===== src/rtl/spi_slave.sv =====
// spi_slave
//   SPI bus slave for peripherals sharing a bus with the SPI master. The
//   asynchronous sck, ss_n and mosi pins are oversampled in the clk domain.
//   Transfers are full duplex, MSB first, in any of the four CPOL/CPHA modes.
//   The host side sees a one-deep transmit buffer and a received-byte strobe.
//
// Ports
//   clk, reset   system clock, synchronous active-high reset
//   sck, ss_n    SPI clock and active-low slave select (asynchronous)
//   mosi, miso   serial data in / out (miso is 0 while deselected)
//   cpol, cpha   bus mode, captured when a transfer starts
//   tx_data      next byte to send, written by tx_load when tx_ready=1
//   tx_ready     transmit buffer is empty
//   rx_data      last complete received byte, rx_valid pulses on update
//   underrun     pulses when a byte starts with the transmit buffer empty
//   selected     slave select is active and a transfer is in progress
module spi_slave #(
   parameter int WIDTH       = 8,
   parameter int SYNC_STAGES = 2
) (
   input  logic             clk,
   input  logic             reset,
   input  logic             sck,
   input  logic             ss_n,
   input  logic             mosi,
   output logic             miso,
   input  logic             cpol,
   input  logic             cpha,
   input  logic [WIDTH-1:0] tx_data,
   input  logic             tx_load,
   output logic             tx_ready,
   output logic [WIDTH-1:0] rx_data,
   output logic             rx_valid,
   output logic             underrun,
   output logic             selected
);

   localparam int CW = $clog2(WIDTH + 1);

   typedef enum logic {IDLE, SHIFT} state_t;

   state_t                 state;
   logic [SYNC_STAGES-1:0] sck_sync;
   logic [SYNC_STAGES-1:0] ss_sync;
   logic [SYNC_STAGES-1:0] mosi_sync;
   logic                   sck_d;
   logic                   ss_d;
   logic                   sck_s;
   logic                   ss_s;
   logic                   mosi_s;
   logic                   sck_rise;
   logic                   sck_fall;
   logic                   ss_rise;
   logic                   ss_fall;
   logic                   sample_edge;
   logic                   shift_edge;
   logic                   cpol_q;
   logic                   cpha_q;
   logic [CW-1:0]          count;
   logic [WIDTH-1:0]       rx_sr;
   logic [WIDTH-1:0]       tx_sr;
   logic [WIDTH-1:0]       tx_buf;
   logic [WIDTH-1:0]       next_word;
   logic                   byte_done;
   logic                   start;
   logic                   reload;
   logic                   xfer;
   logic                   load_ok;

   // Synchronizer chains plus one delayed copy of sck and ss_n for edge
   // detection. Everything resets to 0 so that an ss_n held low through
   // reset never looks like a falling edge: the master must deselect first.
   always_ff @(posedge clk) begin
      if (reset) begin
         sck_sync  <= '0;
         ss_sync   <= '0;
         mosi_sync <= '0;
         sck_d     <= 1'b0;
         ss_d      <= 1'b0;
      end else begin
         sck_sync  <= {sck_sync[SYNC_STAGES-2:0], sck};
         ss_sync   <= {ss_sync[SYNC_STAGES-2:0], ss_n};
         mosi_sync <= {mosi_sync[SYNC_STAGES-2:0], mosi};
         sck_d     <= sck_sync[SYNC_STAGES-1];
         ss_d      <= ss_sync[SYNC_STAGES-1];
      end
   end

   assign sck_s    = sck_sync[SYNC_STAGES-1];
   assign ss_s     = ss_sync[SYNC_STAGES-1];
   assign mosi_s   = mosi_sync[SYNC_STAGES-1];
   assign sck_rise = sck_s & ~sck_d;
   assign sck_fall = ~sck_s & sck_d;
   assign ss_rise  = ss_s & ~ss_d;
   assign ss_fall  = ~ss_s & ss_d;

   // Modes 0 and 3 sample on the rising sck edge, modes 1 and 2 on the
   // falling edge; the other edge moves miso.
   assign sample_edge = (cpol_q == cpha_q) ? sck_rise : sck_fall;
   assign shift_edge  = (cpol_q == cpha_q) ? sck_fall : sck_rise;

   // A byte boundary (transfer start or back-to-back reload) moves the
   // buffer into the shift register; an empty buffer sends all ones.
   assign byte_done = (count == CW'(WIDTH));
   assign start     = (state == IDLE) & ss_fall;
   assign reload    = (state == SHIFT) & ~ss_rise & byte_done;
   assign xfer      = start | reload;
   assign load_ok   = tx_load & tx_ready;
   assign next_word = tx_ready ? {WIDTH{1'b1}} : tx_buf;
   assign selected  = (state == SHIFT) & ~ss_s;

   // Main FSM with the transmit buffer and registered host outputs.
   // A shift edge while the bit count is zero leaves the MSB on miso: in
   // CPHA=1 that is the leading edge of a byte, in CPHA=0 it is the trailing
   // edge of the previous byte arriving after the reload.
   always_ff @(posedge clk) begin
      if (reset) begin
         state    <= IDLE;
         cpol_q   <= 1'b0;
         cpha_q   <= 1'b0;
         count    <= '0;
         rx_sr    <= '0;
         tx_sr    <= '0;
         tx_buf   <= '0;
         tx_ready <= 1'b1;
         miso     <= 1'b0;
         rx_data  <= '0;
         rx_valid <= 1'b0;
         underrun <= 1'b0;
      end else begin
         rx_valid <= 1'b0;
         underrun <= 1'b0;

         if (load_ok) begin
            tx_buf   <= tx_data;
            tx_ready <= 1'b0;
         end else if (xfer) begin
            tx_ready <= 1'b1;
         end

         if (xfer) begin
            tx_sr    <= next_word;
            miso     <= next_word[WIDTH-1];
            underrun <= tx_ready;
            count    <= '0;
         end

         case (state)
            IDLE: begin
               if (ss_fall) begin
                  state  <= SHIFT;
                  cpol_q <= cpol;
                  cpha_q <= cpha;
               end
            end
            SHIFT: begin
               if (ss_rise) begin
                  state <= IDLE;
                  miso  <= 1'b0;
                  count <= '0;
                  if (byte_done) begin
                     rx_data  <= rx_sr;
                     rx_valid <= 1'b1;
                  end
               end else if (byte_done) begin
                  rx_data  <= rx_sr;
                  rx_valid <= 1'b1;
               end else if (sample_edge) begin
                  rx_sr <= {rx_sr[WIDTH-2:0], mosi_s};
                  count <= count + CW'(1);
               end else if (shift_edge && count != '0) begin
                  tx_sr <= {tx_sr[WIDTH-2:0], 1'b0};
                  miso  <= tx_sr[WIDTH-2];
               end
            end
            default: state <= IDLE;
         endcase
      end
   end

endmodule


===== config.mk =====
export PLATFORM = ihp-sg13g2
export DESIGN_NAME = spi_slave
export DESIGN_NICKNAME = d
export VERILOG_FILES = /design/src/rtl/spi_slave.sv
export SDC_FILE = /design/constraint.sdc
export NUM_CORES = 1
export LEC_CHECK = 0
export ABC_AREA = 1
export BUFFER_PORTS_ARGS = -buffer_cell sg13g2_buf_2
export CORE_MARGIN = 25
export CORE_UTILIZATION = 35
export DETAILED_ROUTE_END_ITERATION = 8
export SETUP_SLACK_MARGIN = 0.1
export SYNTH_ARGS = -nofsm -noshare
export SYNTH_HDL_FRONTEND = slang
export SYNTH_SLANG_ARGS = --single-unit

===== constraint.sdc =====
create_clock -name clk -period 1.04 [get_ports clk]
set_input_delay 0.104 -clock clk [delete_from_list [all_inputs] [get_ports clk]]
set_output_delay 0.104 -clock clk [all_outputs]
set_load 0.02 [all_outputs]

# == Word-level counts from Yosys, hierarchy flattened ==
# Index checks and enable logic that the tools add are counted.
# word_totals
inputBits,16
reg_bits,51
out_inout_bits,13
# classes
reduce_logical,8
bitwise_logic,18
n_mux,26
addsub,1
n_eq_ne,2
# op_table
operator,count
$mux W8,7
$mux W4,5
$mux W1,13
$and A1 B1 Y1,9
$not A1 Y1,8
$add A4 B1 Y4 const B,1
$eq A4 B4 Y1 const B,1
$reduce_and A2 Y1,2
$reduce_and A4 Y1,1
$reduce_bool A4 Y1,1
$reduce_or A2 Y1,2
$pmux W1 S2,1
$reduce_bool A2 Y1,1
$eq A1 B1 Y1,1
$logic_and A1 B1 Y1,1
$or A1 B1 Y1,1

# == Logic depth before layout (Yosys ltp) ==
# depth
depth_word,12
mapped_depth,10

# == Worst setup path before layout ==
# No wires, ideal clock.
# synth_path
kind,reg2reg
start,register cpha_q
end,register miso
path_stages_with_launch,7
arrival_time_ps,897
setup_time_ps,124
t_required_ps,916
path_buffers,1
path_slack_ps,19
synth_period_minus_slack_ps,1021
cell_sequence,dfrbpq_1 -> xnor2_1 -> a21oi_2 -> nand3_1 -> buf_4 -> nand2b_1 -> a21oi_2
# synth_via
elab_chain_len,8
elab_cells_between_ends,9
classes_between,1 x eq/ne; 7 x mux; 1 x reduce/logical
# synth_rtl
element,line,rtl
"start, declared",58,logic cpha_q;
"start signal, assigned",153,cpha_q <= cpha;
$eq A1 B1 Y1 *,"99, 100",
$mux W1,100,assign shift_edge = (cpol_q == cpha_q) ? sck_fall : sck_rise;
$logic_and A1 B1 Y1,171,end else if (shift_edge && count != '0) begin
$mux W1,171,
$mux W1 *,168,end else if (sample_edge) begin
$mux W1 *,165,end else if (byte_done) begin
$mux W1 *,157,if (ss_rise) begin
$mux W1 *,148,case (state)
"end signal, assigned",143,miso <= next_word[WIDTH-1];
"end signal, assigned",173,miso <= tx_sr[WIDTH-2];
"end, declared",26,"output logic miso,"
# Mark *: on every way between the ends. The rest lies on a longest branch, timed or not.
# A chain may end at the register's enable or synchronous reset.

# == Worst setup path in the final report ==
# layout_path
start,register cpol_q
end,register tx_sr[2]
# layout_via
elab_chain_len,8
elab_cells_between_ends,9
classes_between,1 x eq/ne; 7 x mux; 1 x reduce/logical
# layout_rtl
element,line,rtl
"start, declared",57,logic cpol_q;
"start signal, assigned",152,cpol_q <= cpol;
$eq A1 B1 Y1 *,"99, 100",
$mux W1,100,
$logic_and A1 B1 Y1,171,
$mux W8,171,
$mux W8 *,168,
$mux W8 *,165,
$mux W8 *,157,
$mux W8 *,148,
"end signal, assigned",142,tx_sr <= next_word;
"end signal, assigned",172,"tx_sr <= {tx_sr[WIDTH-2:0], 1'b0};"
"end, declared",61,logic [WIDTH-1:0] tx_sr;
# Marked as above.

==> metrics.md <==
| Metric | Value |
|---|---|
| Multi-input gate area | 0.001566 mm² |
| Worst setup SP type | flip-flop |
| Count of pins on the block boundary | 29 |
| Critical path, cell by cell | xnor2_1 -> buf_2 -> a21oi_2 -> nand3_1 -> buf_2 -> nand2_2 -> nand2_2 -> a21oi_1 |
| Row Count | 28 |
| Final setup skew | 8.356 ps |
| Top fanout value on the critical path | 6 |
| Net switching fraction of the power | 16.00% |
| Leakage Power | 396.3 nW |
| Share of power burned in registers | 72.5% |
| Required time reported for the critical path endpoint | 1140 ps |
| Starting utilization of the core area | 36.70% |
| Vias in the first global route | 1,966 |
| Area of the core region | 0.01158 mm² |
| Largest voltage drop on the vdd net | 6.011 mV |
| Number of fillers in the final layout | 698 |
| Endpoints failing hold | 0 |
| Number of endpoints failing setup at the final stage | 8 |
| Fin nets | 415 |
| Worst setup timing slack at the placement stage | -32.32 ps |
| Worst stage delay on the critical path | 200 ps |
| Portion of netlist area occupied by mux cells | 0% |
| Class of the worst hold path | in -> reg |
| Num tapcells | 0 |
| Later-pin clock latency in the skew report | 230 ps |
| Overall power of the completed layout | 3.699 mW |
| Total global routing track utilization | 4.013% |
| Fin crit share | 102.8% |
| Clock Pin Slew Worst Setup and Hold Paths | 50 ps |
| Number of max-capacitance violations reported | 0 |
| Detailed Route Iter0 Violations | 94 |
| Post-synthesis area per instance | 16.04 µm² |
| Setup WS post-layout | -29.60 ps |
| Final cell count without fillers | 403 |
| Fin Hold WS | 32.16 ps |
| Antenna-violating nets left | 0 |
| Detail Route Metal4 WL | 168 µm |
| Number of H-tree branching levels | 3 |
| Vias per cell | 4.983 |
| Combinational family with the most area after synthesis | simple AND/OR/NAND/NOR gates |
| Final slew viol count | 0 |
| Max-fanout violation count | 0 |
| Clock period minus worst slack | 1070 ps |
| Detailed Place HPWL | 5631 µm |
| Total die area | 0.02567 mm² |
| Switching pwr | 0.5918 mW |
| Register bit count reported by yosys | 50 |
| Basic-gate share of the synthesized area counting and, or, nand and nor cells | 18.82% |
| Num CTS Buffers | 9 |
| Cell Pwr Density | 659.7 mW/mm² |
| Transition time of the tightest slew-check pin | 241.5 ps |
| Internal | 3.106 mW |
| Violations in the final reports | negative setup slack |
| TritonCTS clock tree | built |
| IO buf count | 28 |
| Clock power share | 20.8% |
| Worst-case headroom to the max-slew limit | 90.37% |
| Root buffer cell | sg13g2_buf_4 |
| Clock sink count | 50 |
| Placed instance count | 366 |
| Highest achievable clock rate | 934.9 MHz |
| Count of unresolved DRC violations after routing | 0 |
| Via total after detailed routing | 2,008 |
| Clock buffer depth | 2 |
| Compound-Gate Fraction of Synth Area | 14.98% |
| Run status | finished, violations left |
| Cell type group with the largest total delay on the critical path | buffers and inverters |
| Category of the critical setup timing path | reg -> reg |
| Distinct cell type count of the synthesized netlist | 23 |
| Remaining Overflow, GRT | 0 |
| Seq/Total Area, Yosys | 57.62% |
| Gate Count Post-Synth | 265 |
| WP buf/inv | 2 |
| Maximum number of pins on one net before global-route repair | 9 |
| Wire length after detailed routing | 7553 µm |
| Pre-antenna DRT Iters | 4 |
| Comb power frac | 6.7% |
| Register cell area after layout | 0.002464 mm² |
| Overall die height | 160.2 µm |
| Area of placed instances | 0.005064 mm² |
| Final GP Congestion | 0.4715 |
| Proportion of layout cells with a drive suffix above 1 | 23.57% |
| Critical path's slowest cell | sg13g2_dfrbpq_2 |
| Synth Cell Area | 0.004251 mm² |
| Xor/xnor cell area share of the yosys netlist | 0.6829% |
| Cell area after layout | 0.005607 mm² |
| Wire length of the first global-routing pass | 11,920 µm |
| Metal2 wire length | 4430 µm |
| Count of yosys warnings during synthesis | 1 |
| Growth of design area from synthesis to finish | 31.88% |
| Antenna Cells | 0 |
| Number of antenna violations at the first check in global routing | 0 |
| Crit end category | flip-flop |
| Wire length per cell after detailed routing | 18.74 µm |
| Metal3 wire length | 2954 µm |
| Data arrival, critical path | 1170 ps |
| Horizontal die dimension | 160.2 µm |
| Unrepaired setup endpoints after global routing | true |
[Yosys cell counts]
| cell | instances | area share [%] |
|---|---|---|
| sg13g2_buf_8 | 1 | 0.55 |
| sg13g2_buf_2 | 3 | 0.64 |
| sg13g2_nand2_2 | 2 | 0.51 |
| sg13g2_nor2_2 | 1 | 0.26 |
| sg13g2_xor2_1 | 1 | 0.34 |
| sg13g2_a21oi_2 | 2 | 0.68 |
| sg13g2_nor2_1 | 8 | 1.4 |
| sg13g2_and2_1 | 1 | 0.21 |
| sg13g2_nand3_1 | 20 | 4.3 |
| sg13g2_nor2b_1 | 8 | 1.7 |
| sg13g2_xnor2_1 | 1 | 0.34 |
| sg13g2_a21oi_1 | 37 | 7.9 |
| sg13g2_nand2b_2 | 1 | 0.34 |
| sg13g2_buf_4 | 3 | 1.0 |
| sg13g2_o21ai_1 | 30 | 6.4 |
| sg13g2_inv_1 | 35 | 4.5 |
| sg13g2_tiehi | 1 | 0.17 |
| sg13g2_nand2_1 | 40 | 6.8 |
| sg13g2_nand4_1 | 8 | 2.0 |
| sg13g2_dfrbpq_1 | 50 | 58 |
| sg13g2_buf_1 | 6 | 1.0 |
| sg13g2_nand2b_1 | 3 | 0.64 |
| sg13g2_nor3_1 | 3 | 0.64 |
[flip-flops by register name, summed over array words and instances (netlist names), 2 cells and up]
name,count
rx_data,8
tx_buf,8
count,4
rx_sr,8
sck_sync,2
mosi_sync,2
tx_sr,7
ss_sync,2
[per-stage QoR]
| stage | util, % | setup TNS [ps] |
|---|---|---|
| final | 48.40 | -120.3 |
| after global routing | 48.40 | -1376 |
| after CTS | 46.60 | 0 |
| after detailed placement | 43.72 | -189.4 |
| after global placement | 43.72 | -11.58 |
| after floorplan | - | 0 |
[final cells by class]
cell class	instances	area share [%]
flip-flops and latches	50	43.95
tie cells	50	6.472
repair buffers	87	15.02
inverters	35	3.722
clock inverters	6	0.5825
clock buffers	9	2.330
multi-input cells	166	27.93
[kinds of logic after synthesis]
group	after synthesis
other cells	1
compound gates	69
xor+xnor	2
flops	50
buf+inv	48
simple gates	95
[path summary, 6_finish.rpt]
check | from | to | slack [ps] | cells past startpoint
min | sck | sck_sync[0]$_SDFF_PP0_ | 30 | 2
min reg2reg | mosi_sync[0]$_SDFF_PP0_ | mosi_sync[1]$_SDFF_PP0_ | 260 | 1
max | cpol_q$_SDFFE_PP0P_ | tx_sr[2]$_SDFF_PP0_ | -30 | 8
max reg2reg | cpol_q$_SDFFE_PP0P_ | tx_sr[2]$_SDFF_PP0_ | -30 | 8
[power by group through the flow]
stage / logic, mW / registers [mW] / clock network [mW]
floorplan: 0.138 / 2.72 / 0
global placement: 0.206 / 2.72 / 0
detailed placement: 0.210 / 2.72 / 0
CTS: 0.222 / 2.68 / 0.794
global route: 0.281 / 2.68 / 0.872
finish: 0.248 / 2.68 / 0.768
[what timing repair did]
action / 4_1_cts / 5_1_grt
endpoints found under the hold margin: 0 / 3
pin swaps: 10 / 9
endpoints found under the setup margin: 30 / 31
setup buffers: 15 / 4
hold buffers: 0 / 3
gates resized for setup: 10 / 32
[metal layers]
metal	vias up	GRT usage [%]	share of wire [%]
Metal1	1135	-	-
Metal2	842	10.94	59
Metal3	31	5.717	39
Metal4	0	0	2.2
Metal5	-	0	0
[placed cells by master, fill, tap and decap left out, drive strengths merged]
master	count
nor2b	8
xor2	1
nand4	8
a21oi	39
buf	93
and2	1
inv	41
nand2b	4
nand3	20
nor2	9
dlygate4sd3	3
xnor2	1
tiehi	50
nand2	42
o21ai	30
dfrbpq	50
nor3	3
(Power assumes the default switching activity.)
